[src/rtl/audio_dac_serializer.sv]
// Stereo audio DAC serializer: takes left/right sample pairs through a
// one-deep holding register and shifts them out MSB-first on AUD_DACDAT.
// The word clock AUD_DACLRCK is derived from the same position counter.
// Everything runs on the falling edge of AUD_BCLK. Every output except
// in_ready is registered, so a bit period shows what the edge that started
// it decided. Left-justified and I2S framing are both supported.
module audio_dac_serializer #(
  parameter int SAMPLE_W      = 16,
  parameter int SLOT_W        = 32,
  parameter bit LEFT_HIGH     = 1'b1,
  parameter bit UNDERRUN_ZERO = 1'b1
) (
  input  logic                       AUD_BCLK,
  input  logic                       reset_n,
  input  logic signed [SAMPLE_W-1:0] in_l,
  input  logic signed [SAMPLE_W-1:0] in_r,
  input  logic                       in_valid,
  output logic                       in_ready,
  input  logic                       fmt,
  input  logic                       mute,
  output logic                       AUD_DACDAT,
  output logic                       AUD_DACLRCK,
  output logic                       frame_start,
  output logic                       underrun
);

  localparam int FRAME_LEN = 2 * SLOT_W;
  localparam int POS_W     = $clog2(FRAME_LEN);

  localparam logic [POS_W-1:0] POS_LAST = POS_W'(FRAME_LEN - 1);
  localparam logic [POS_W-1:0] SLOT_LEN = POS_W'(SLOT_W);
  localparam logic [POS_W-1:0] POS_ONE  = POS_W'(1);

  // Reject parameter sets the slot layout cannot represent.
  if (SAMPLE_W < 8 || SAMPLE_W > 32) begin : g_bad_sample_w
    $error("audio_dac_serializer: SAMPLE_W must be in 8..32");
  end
  if (SLOT_W < SAMPLE_W || SLOT_W > 64) begin : g_bad_slot_w
    $error("audio_dac_serializer: SLOT_W must satisfy SAMPLE_W <= SLOT_W <= 64");
  end

  // Serial bit for slot offset k. The slot word is the sample left-aligned
  // in SLOT_W bits with zero padding below. A zero is prepended above the
  // MSB so the I2S one-bit delay becomes a shift of the index by one:
  // k=0 then picks the prepended zero, and the sample LSB falls off the end
  // whenever the slot has no padding.
  function automatic logic slot_bit(
    input logic signed [SAMPLE_W-1:0] sample,
    input logic        [POS_W-1:0]    k,
    input logic                       i2s
  );
    logic [SLOT_W:0] ext;
    int              idx;
    logic            b;
    ext = '0;
    ext[SLOT_W-1 -: SAMPLE_W] = sample;
    idx = SLOT_W - int'(k) - (i2s ? 0 : 1);
    b = 1'b0;
    for (int i = 0; i <= SLOT_W; i++) begin
      if (i == idx) b = ext[i];
    end
    return b;
  endfunction

  // Control and frame state
  logic [POS_W-1:0]           pos;
  logic                       hold_full;
  logic                       first_frame;
  logic                       fmt_frame;
  logic                       mute_frame;
  logic signed [SAMPLE_W-1:0] act_l;
  logic signed [SAMPLE_W-1:0] act_r;

  // Holding register contents (data only, qualified by hold_full)
  logic signed [SAMPLE_W-1:0] hold_l;
  logic signed [SAMPLE_W-1:0] hold_r;

  // Next-state values for the falling edge
  logic [POS_W-1:0]           pos_nxt;
  logic [POS_W-1:0]           k_nxt;
  logic                       frame_start_nxt;
  logic                       accept;
  logic                       hold_full_nxt;
  logic                       fmt_nxt;
  logic                       mute_nxt;
  logic                       left_slot_nxt;
  logic                       underrun_nxt;
  logic                       dat_nxt;
  logic                       lrck_nxt;
  logic signed [SAMPLE_W-1:0] act_l_nxt;
  logic signed [SAMPLE_W-1:0] act_r_nxt;
  logic signed [SAMPLE_W-1:0] sample_nxt;

  // The holding register is free unless full; nothing is taken while in reset.
  assign in_ready = reset_n & ~hold_full;
  assign accept   = in_valid & in_ready;

  // Work out the next bit period: position, frame load, and the bit it emits.
  always_comb begin
    frame_start_nxt = (pos == POS_LAST);
    pos_nxt         = frame_start_nxt ? '0 : pos + POS_ONE;
    left_slot_nxt   = (pos_nxt < SLOT_LEN);
    k_nxt           = left_slot_nxt ? pos_nxt : pos_nxt - SLOT_LEN;

    // Format and mute are latched per frame so mid-frame changes wait for p0.
    fmt_nxt  = frame_start_nxt ? fmt  : fmt_frame;
    mute_nxt = frame_start_nxt ? mute : mute_frame;

    // The frame takes the pair held before this edge; an accept on the
    // same edge only refills the holding register.
    act_l_nxt    = act_l;
    act_r_nxt    = act_r;
    underrun_nxt = 1'b0;
    if (frame_start_nxt) begin
      if (hold_full) begin
        act_l_nxt = hold_l;
        act_r_nxt = hold_r;
      end else begin
        underrun_nxt = ~first_frame;
        if (UNDERRUN_ZERO) begin
          act_l_nxt = '0;
          act_r_nxt = '0;
        end
      end
    end

    if (accept) begin
      hold_full_nxt = 1'b1;
    end else if (frame_start_nxt) begin
      hold_full_nxt = 1'b0;
    end else begin
      hold_full_nxt = hold_full;
    end

    sample_nxt = mute_nxt ? '0 : (left_slot_nxt ? act_l_nxt : act_r_nxt);
    dat_nxt    = slot_bit(sample_nxt, k_nxt, fmt_nxt);
    lrck_nxt   = left_slot_nxt ? LEFT_HIGH : ~LEFT_HIGH;
  end

  // Falling-edge state and registered outputs; reset aborts the frame at once.
  always_ff @(negedge AUD_BCLK) begin
    if (!reset_n) begin
      pos         <= POS_LAST;
      hold_full   <= 1'b0;
      first_frame <= 1'b1;
      fmt_frame   <= 1'b0;
      mute_frame  <= 1'b0;
      act_l       <= '0;
      act_r       <= '0;
      AUD_DACDAT  <= 1'b0;
      AUD_DACLRCK <= ~LEFT_HIGH;
      frame_start <= 1'b0;
      underrun    <= 1'b0;
    end else begin
      pos         <= pos_nxt;
      hold_full   <= hold_full_nxt;
      first_frame <= 1'b0;
      fmt_frame   <= fmt_nxt;
      mute_frame  <= mute_nxt;
      act_l       <= act_l_nxt;
      act_r       <= act_r_nxt;
      AUD_DACDAT  <= dat_nxt;
      AUD_DACLRCK <= lrck_nxt;
      frame_start <= frame_start_nxt;
      underrun    <= underrun_nxt;
    end
  end

  // Capture an offered pair; validity is tracked by hold_full alone.
  always_ff @(negedge AUD_BCLK) begin
    if (accept) begin
      hold_l <= in_l;
      hold_r <= in_r;
    end
  end

endmodule

[config.mk]
export PLATFORM = ihp-sg13g2
export DESIGN_NAME = audio_dac_serializer
export DESIGN_NICKNAME = d
export VERILOG_FILES = /design/src/rtl/audio_dac_serializer.sv
export SDC_FILE = /design/constraint.sdc
export NUM_CORES = 1
export LEC_CHECK = 0
export BUFFER_PORTS_ARGS = -buffer_cell sg13g2_buf_2
export CAP_MARGIN = 20
export CELL_PAD_IN_SITES_DETAIL_PLACEMENT = 1
export CELL_PAD_IN_SITES_GLOBAL_PLACEMENT = 2
export CORE_MARGIN = 20
export CORE_UTILIZATION = 36
export CTS_CLUSTER_DIAMETER = 50
export DETAILED_ROUTE_END_ITERATION = 6
export GPL_ROUTABILITY_DRIVEN = 0
export PLACE_DENSITY_LB_ADDON = 0.1
export SYNTH_ARGS = -nofsm -noshare
export SYNTH_HDL_FRONTEND = slang
export SYNTH_SLANG_ARGS = --single-unit
[constraint.sdc]
create_clock -name AUD_BCLK -period 1.2 [get_ports AUD_BCLK]
set_input_delay 0.18 -clock AUD_BCLK [delete_from_list [all_inputs] [get_ports AUD_BCLK]]
set_output_delay 0.18 -clock AUD_BCLK [all_outputs]
set_load 0.1 [all_outputs]
==> results of run 1 <==
-- registers in the layout, summed over array words and instances (netlist names), 6 cells and up --
signal and flops:
pos 6, hold_l 16, hold_r 16, act_l 16
act_r 16
-- final timing paths --
| check | from | to | cells past startpoint |
|---|---|---|---|
| setup / recovery | hold_full$_SDFFE_NN0P_ | in_ready | 3 |
| hold / removal | first_frame$_DFF_N_ | underrun$_SDFF_NP0_ | 1 |
| setup reg to reg | pos[2]$_SDFF_NN1_ | AUD_DACDAT$_SDFF_NP0_ | 10 |
| hold reg to reg | first_frame$_DFF_N_ | underrun$_SDFF_NP0_ | 1 |
-- critical path: stages, from the launching register on --
cell and delay, ns:
dfrbpq_2 0.18, nor2_2 0.05, buf_2 0.10, buf_16 0.09
-- repair_timing --
item / CTS / global route
resized for setup: 42 / 13
endpoints found under the setup margin: 52 / 68
pin swaps: 12 / 18
setup buffers: 34 / 4
-- power breakdown --
group	internal, mW	switching (mW)
Combinational	0.842	0.743
Clock	2.20	1.24
Sequential	3.91	0.140
Total	6.96	2.13
-- per-stage QoR --
step           instances  util [%]
5_1_grt              690      55.6
3_3_place_gp         577      46.4
2_1_floorplan        475         -
4_1_cts              687      54.8
6_report             690      55.6
3_5_place_dp         577      46.4
-- cells by family after synthesis --
kind of cell | after synthesis
AND/OR/NAND/NOR | 152
multiplexers | 36
AO/OA/AOI/OAI | 80
other | 1
flip-flops | 78
buffers and inverters | 50
XOR/XNOR | 1
-- layer usage --
metal   vias up  wire [um]  global-route usage (%)
Metal5        -          3                       0
Metal4        2        123                       0
Metal3       26       6880                    10.8
Metal2     1519       9250                    17.7
Metal1     1975          -                       -
-- final cells by class --
class | count | area (um^2) | share of cell area, %
sequential | 78 | 3840 | 36.3
multi-input combinational | 269 | 2920 | 27.6
timing repair buffer | 152 | 1950 | 18.4
clock buffer | 17 | 749 | 7.09
tie | 78 | 566 | 5.35
clock inverter | 80 | 435 | 4.12
inverter | 16 | 112 | 1.06
-- cell usage in the layout, fill, tap and decap left out, drive strengths merged --
master,n
a21o,3
a21oi,42
a221oi,10
a22oi,15
and2,8
and3,2
and4,1
buf,169
dfrbpq,78
inv,96
mux2,36
nand2,34
nand2b,7
nand3,26
nand3b,1
nand4,4
nor2,23
nor2b,10
nor3,12
nor4,13
o21ai,10
or2,7
or3,4
tiehi,78
xnor2,1
==> impl_metrics.json, run 1 <==
{
  "wire_per_inst_um": 23.6,
  "cts_tree": "built",
  "ys_warn_count": 1,
  "io_buffers": 41,
  "rsz0062_at_grt": "true",
  "setup_tns_ns": -2.81,
  "drc": 0,
  "finalPower_mw": 9.08,
  "diodes": 0,
  "setup_viol": 39,
  "die_h_um": 180,
  "synth.ff_latch_count": 78,
  "synthSimpleGateAreaFrac_pct": 18.9,
  "cp_max_fo": 2,
  "irDropWorstVdd_uv": 32300,
  "cts_buffers": 17,
  "drt_iter0_drc": 154,
  "p_per_area_mw_per_mm2": 859,
  "synth_comb_area_leader": "simple AND/OR/NAND/NOR gates",
  "synth_xor_area_share_pct": 0.205,
  "cap_violations": 0,
  "io_pins": 42,
  "worst-setup-path-type": "reg2out",
  "die-area_mm2": 0.0325,
  "post-route-cell-area_mm2": 0.0106,
  "status": "finished, violations left",
  "synth_compound_area_share_pct": 11.6,
  "vias_per_cell": 5.10,
  "clockRootBuffer": "buf_8",
  "synth.avg_cell_area_um2": 17.8,
  "wirelength_mm": 16.3,
  "hold_ws_ns": 0.247,
  "grt_pass1_vias": 3898,
  "fin_ws_ns": -0.311,
  "clk_pin_slew_worst_paths_ns": 0.03,
  "taps": 0,
  "antenna_found_initial": 0,
  "min_path_type": "reg2reg",
  "dp_hpwl_mm": 12.0,
  "synth_common_cells": "dfrbpq_1 (78), a21oi_1 (41), mux2_1 (36)",
  "yosys.area.top_type": "dfrbpq_1",
  "first_pass_iters": 4,
  "drive_above_1_share_pct": 19.1,
  "fp.dieW_um": 180,
  "syn_area_mm2": 0.00708,
  "yosys-top-cells-area": "dfrbpq_1 (54%), mux2_1 (9.2%), a21oi_1 (5.3%)",
  "fillerInstances": 1290,
  "clockBufferDepth": 2,
  "synth_most_common_cell": "dfrbpq_1",
  "finalNetCount": 727,
  "violations": "fanout limit, setup timing",
  "area_growth_pct": 49.4,
  "hold_violations": 0,
  "slew_headroom_pct": 90.2,
  "synthMuxAreaShare_pct": 9.23,
  "ant_nets": 0,
  "syn_inst": 398,
  "grt_max_degree": 17,
  "num_rows": 36,
  "r2r_setup_slack_ns": -0.26,
  "pre_cts_ws_ns": -0.654,
  "drv_fanout": 1,
  "grt_usage_pct": 6.92,
  "clock_latency_ns": 0.31,
  "cp.arrival_ns": 1.33,
  "skew_ns": 0.00990,
  "grt.overflow.total": 0,
  "start_kind": "flip-flop",
  "clock-sinks": 78,
  "leakage_nw": 536,
  "synth-main-ff-cell": "dfrbpq_1",
  "core_mm2": 0.0190,
  "grt_pass1_wl_mm": 25.6,
  "cts.htree.levels": 4,
  "worstPathRequired_ns": 1.02,
  "floorplan.initialDensity_pct": 37.2,
  "vias": 3522,
  "worst_slew_pin_slew_ns": 0.246,
  "synth.distinct_cells": 30,
  "ys_seq_area_share_pct": 54.0,
  "synth_top_area_share_pct": 54.0,
  "cts_hold_buffers": 0,
  "slew_violations": 0,
  "critPathCaptureType": "output pin",
  "place_area_mm2": 0.00881
}
(Power assumes the default switching activity.)
==> inputs of run 2 (changes only) <==
PLACE_DENSITY = 0.73   (was default)
PLACE_DENSITY_LB_ADDON = default   (was 0.1)
==> impl_metrics.json, run 2 (same netlist as run 1, synthesis figures left out) <==
{
  "min_path_type": "reg2reg",
  "grt_pass1_vias": 3929,
  "clk_pin_slew_worst_paths_ns": 0.03,
  "drive_above_1_share_pct": 21.0,
  "top_layer_used": "Metal5",
  "slowest_delay_ns": 0.18,
  "cts.htree.levels": 4,
  "worst_slew_pin_slew_ns": 0.225,
  "wirelength_mm": 16.7,
  "cts_buffers": 17,
  "fp.dieW_um": 180,
  "wl_metal4_um": 312,
  "leakage_nw": 521,
  "first_pass_iters": 4,
  "fillerInstances": 1268,
  "floorplan.initialDensity_pct": 37.2,
  "path_cells": "nor2_2 -> buf_2 -> buf_16",
  "taps": 0,
  "rsz0062_at_grt": "true",
  "final_util_pct": 57.3,
  "grt_pass1_wl_mm": 25.8,
  "antenna_found_initial": 0,
  "clock-sinks": 78,
  "core_mm2": 0.0190,
  "die_h_um": 180,
  "irDropWorstVdd_uv": 8980,
  "cp.arrival_ns": 1.33,
  "grt.overflow.total": 0,
  "ant_nets": 0,
  "area_growth_pct": 53.9,
  "path_delay_family": "buffers and inverters",
  "io_buffers": 41,
  "fin_ws_ns": -0.308,
  "wire_per_inst_um": 24.1,
  "worst-setup-path-type": "reg2out",
  "cap_violations": 0,
  "clockRootBuffer": "buf_8",
  "skew_ns": 0.0195,
  "diodes": 0,
  "status": "finished, violations left",
  "grt_usage_pct": 6.96,
  "dp_hpwl_mm": 11.9,
  "cts_tree": "built",
  "final_common_cell": "inv_1",
  "slowest_stage": "dfrbpq_2",
  "violations": "fanout limit, setup timing",
  "num_rows": 36,
  "drv_fanout": 1,
  "place_area_mm2": 0.00876,
  "clockBufferDepth": 2,
  "drt_iter0_drc": 182,
  "dr_wl_metal3_mm": 6.87,
  "io_pins": 42,
  "crit_buf_inv": 2,
  "cts_hold_buffers": 0,
  "cp_max_fo": 2,
  "clock_latency_ns": 0.32,
  "post-route-cell-area_mm2": 0.0109,
  "hold_violations": 0,
  "setup_viol": 69,
  "vias": 3600,
  "die-area_mm2": 0.0325,
  "start_kind": "flip-flop",
  "worstPathRequired_ns": 1.02,
  "metal2_length_mm": 9.47,
  "layout_common_cells": "inv_1 (93), tiehi (78), dfrbpq_1 (68)",
  "p_per_area_mw_per_mm2": 849,
  "grt_max_degree": 17,
  "setup_tns_ns": -5.20,
  "finalNetCount": 729,
  "drc": 0,
  "critPathCaptureType": "output pin",
  "vias_per_cell": 5.20,
  "slew_violations": 0,
  "slew_headroom_pct": 91.0
}
[run 2: changes by cell type in the layout (fill, tap and decap cells not counted), sizes merged]
| cell | previous run | this run |
|---|---|---|
| buf | 169 | 171 |
[run 2: what timing repair did]
action | CTS | global route
setup buffers | 14 | 11
endpoints found under the setup margin | 49 | 73
resized for setup | 44 | 47
pin swaps | 28 | 33
[run 2: worst paths after layout]
kind                     startpoint  slack, ns               endpoint  cells past startpoint
min reg2reg     first_frame$_DFF_N_       0.25    underrun$_SDFF_NP0_                      1
min             first_frame$_DFF_N_       0.25    underrun$_SDFF_NP0_                      1
max          hold_full$_SDFFE_NN0P_      -0.31               in_ready                      3
max reg2reg       pos[3]$_SDFF_NN1_      -0.19  AUD_DACDAT$_SDFF_NP0_                     10
[run 2: cell type report]
| class | count | area (um^2) | area share, % |
|---|---|---|---|
| multi-input combinational | 269 | 2950 | 27.1 |
| clock inverter | 80 | 435 | 4.00 |
| inverter | 16 | 114 | 1.05 |
| sequential | 78 | 3840 | 35.3 |
| timing repair buffer | 154 | 2240 | 20.6 |
| clock buffer | 17 | 749 | 6.88 |
| tie | 78 | 566 | 5.20 |
[run 2: power breakdown]
group	internal, mW	total, mW	switching [mW]
Combinational	0.941	1.71	0.773
Sequential	3.91	4.05	0.141
Clock	2.20	3.47	1.27
Total	7.06	9.24	2.18
[run 2: through the flow]
| stage | cells | power (mW) | hold slack (ns) | worst slack (ns) |
|---|---|---|---|---|
| 5_1_grt | 692 | 9.68 | 0.260 | -0.368 |
| 3_3_place_gp | 574 | 5.63 | 0.232 | -0.550 |
| 2_1_floorplan | 475 | 5.15 | 0.224 | -0.624 |
| 4_1_cts | 684 | 8.99 | 0.242 | -0.327 |
| 6_report | 692 | 9.24 | 0.246 | -0.308 |
| 3_5_place_dp | 574 | 5.67 | 0.235 | -0.606 |
[run 2: worst reg2reg max path: stages (launching register included)]
cell      delay, ns
dfrbpq_1       0.18
buf_2          0.09
nand4_1        0.09
buf_2          0.11
buf_8          0.08
mux2_1         0.12
o21ai_1        0.14
buf_2          0.13
a22oi_1        0.07
a221oi_1       0.18
a21o_1         0.10
[run 2: metal layers]
metal   vias to the layer above  track usage [%]
Metal1                     1977                -
Metal2                     1572             17.5
Metal3                       49             10.9
Metal4                        2            0.219
Metal5                        -                0
==> inputs of run 3 (changes only) <==
CORE_UTILIZATION = 37   (was 36)
CTS_BUF_LIST = sg13g2_buf_8   (was default)
PLACE_DENSITY = 0.75   (was 0.73)
==> impl_metrics.json, run 3 (same netlist as run 1, synthesis figures left out) <==
{
  "status": "finished, violations left",
  "violations": "fanout limit, setup timing",
  "vias": 3704,
  "cp_max_fo": 3,
  "rr_startpoint": "pos[1]$_SDFF_NN1_",
  "setup_viol": 57,
  "first_pass_iters": 4,
  "hold_ws_ns": 0.237,
  "skew_ns": 0.0188,
  "cts_tree": "built",
  "p_per_area_mw_per_mm2": 771,
  "floorplan.initialDensity_pct": 38.8,
  "core_mm2": 0.0182,
  "taps": 0,
  "vias_per_cell": 5.36,
  "die_h_um": 178,
  "rsz0062_at_grt": "true",
  "io_buffers": 41,
  "cp.arrival_ns": 1.09,
  "clock_latency_ns": 0.27,
  "drive_above_1_share_pct": 20.1,
  "setup_tns_ns": -3.96,
  "clockBufferDepth": 2,
  "layout_common_cells": "inv_1 (94), tiehi (78), dfrbpq_1 (69)",
  "grt.overflow.total": 0,
  "io_pins": 42,
  "drt_iter0_drc": 173,
  "dp_hpwl_mm": 12.6,
  "place_area_mm2": 0.00887,
  "fin_ws_ns": -0.337,
  "diodes": 0,
  "cts_hold_buffers": 0,
  "num_rows": 35,
  "finalNetCount": 728,
  "worstPathRequired_ns": 0.75,
  "clockRootBuffer": "buf_8",
  "r2r_setup_slack_ns": -0.25,
  "slew_headroom_pct": 89.1,
  "grt_usage_pct": 7.52,
  "irDropWorstVdd_uv": 13800,
  "start_kind": "input port",
  "cap_violations": 0,
  "wirelength_mm": 17.2,
  "slew_violations": 0,
  "fp.dieW_um": 178,
  "pre_cts_ws_ns": -0.593,
  "area_growth_pct": 46.6,
  "worstHoldPathCells": 1,
  "reg2reg_depth": 7,
  "clk_pin_slew_worst_paths_ns": 0.04,
  "grt_pass1_vias": 3897,
  "ant_nets": 0,
  "finalPower_mw": 8.00,
  "grt_pass1_wl_mm": 26.5,
  "die-area_mm2": 0.0318,
  "drc": 0,
  "critPathCaptureType": "flip-flop",
  "hold_violations": 0,
  "clock-sinks": 78,
  "antenna_found_initial": 0,
  "min_from": "first_frame$_DFF_N_",
  "final_common_cell": "inv_1",
  "min_path_type": "reg2reg",
  "drv_fanout": 1,
  "wire_per_inst_um": 24.9,
  "r2r-end": "AUD_DACDAT$_SDFF_NP0_",
  "grt_max_degree": 17,
  "worst-setup-path-type": "in2reg",
  "worst_slew_pin_slew_ns": 0.272,
  "cts.htree.levels": 4,
  "cts_buffers": 17,
  "hold_path_end": "underrun$_SDFF_NP0_",
  "leakage_nw": 500,
  "post-route-cell-area_mm2": 0.0104
}
[run 3: metal layers]
metal	wire length (um)	global-route usage, %
Metal2	9930	20.1
Metal3	6890	11.0
Metal4	380	0
Metal5	29	0
[run 3: worst max path at each step]
stage | from | end | slack, ns | depth (start not counted)
after floorplan | reset_n | hold_l[12]$_DFFE_NP_ | -0.62 | 6
after global placement | fmt | AUD_DACDAT$_SDFF_NP0_ | -0.52 | 7
after detailed placement | fmt | AUD_DACDAT$_SDFF_NP0_ | -0.59 | 7
after CTS | hold_full$_SDFFE_NN0P_ | in_ready | -0.28 | 3
after global routing | pos[2]$_SDFF_NN1_ | AUD_DACDAT$_SDFF_NP0_ | -0.34 | 11
final | fmt | AUD_DACDAT$_SDFF_NP0_ | -0.34 | 8
[run 3: layout make-up]
class | count | area, um^2
timing repair buffer | 153 | 2160
clock inverter | 80 | 435
tie | 78 | 566
fill | 1200 | 7850
multi-input combinational | 269 | 2870
clock buffer | 17 | 401
inverter | 16 | 112
sequential | 78 | 3840
[run 3: report_power, final]
group / total, mW / internal, mW / switching (mW)
combinational: 1.62 / 0.858 / 0.761
clock: 2.33 / 1.24 / 1.09
sequential: 4.05 / 3.91 / 0.140
total: 8.00 / 6.01 / 1.99
[run 3: metrics by stage]
step / utilization [%] / cells
2_1_floorplan: - / 475
3_3_place_gp: 48.6 / 576
3_5_place_dp: 48.7 / 577
4_1_cts: 55.4 / 684
5_1_grt: 56.9 / 691
6_report: 56.9 / 691
[run 3: timing repair]
item                       in CTS  in global routing
setup buffers                  23                 13
pin swaps                      29                 11
setup endpoints to repair      77                 77
gates resized for setup        37                 33
[run 3: critical path, stage by stage]
cell and delay [ns]:
buf_16 0.06, buf_16 0.07, buf_1 0.07, mux2_1 0.13, a21oi_1 0.15, nor3_1 0.11, a221oi_1 0.17, a21o_1 0.14
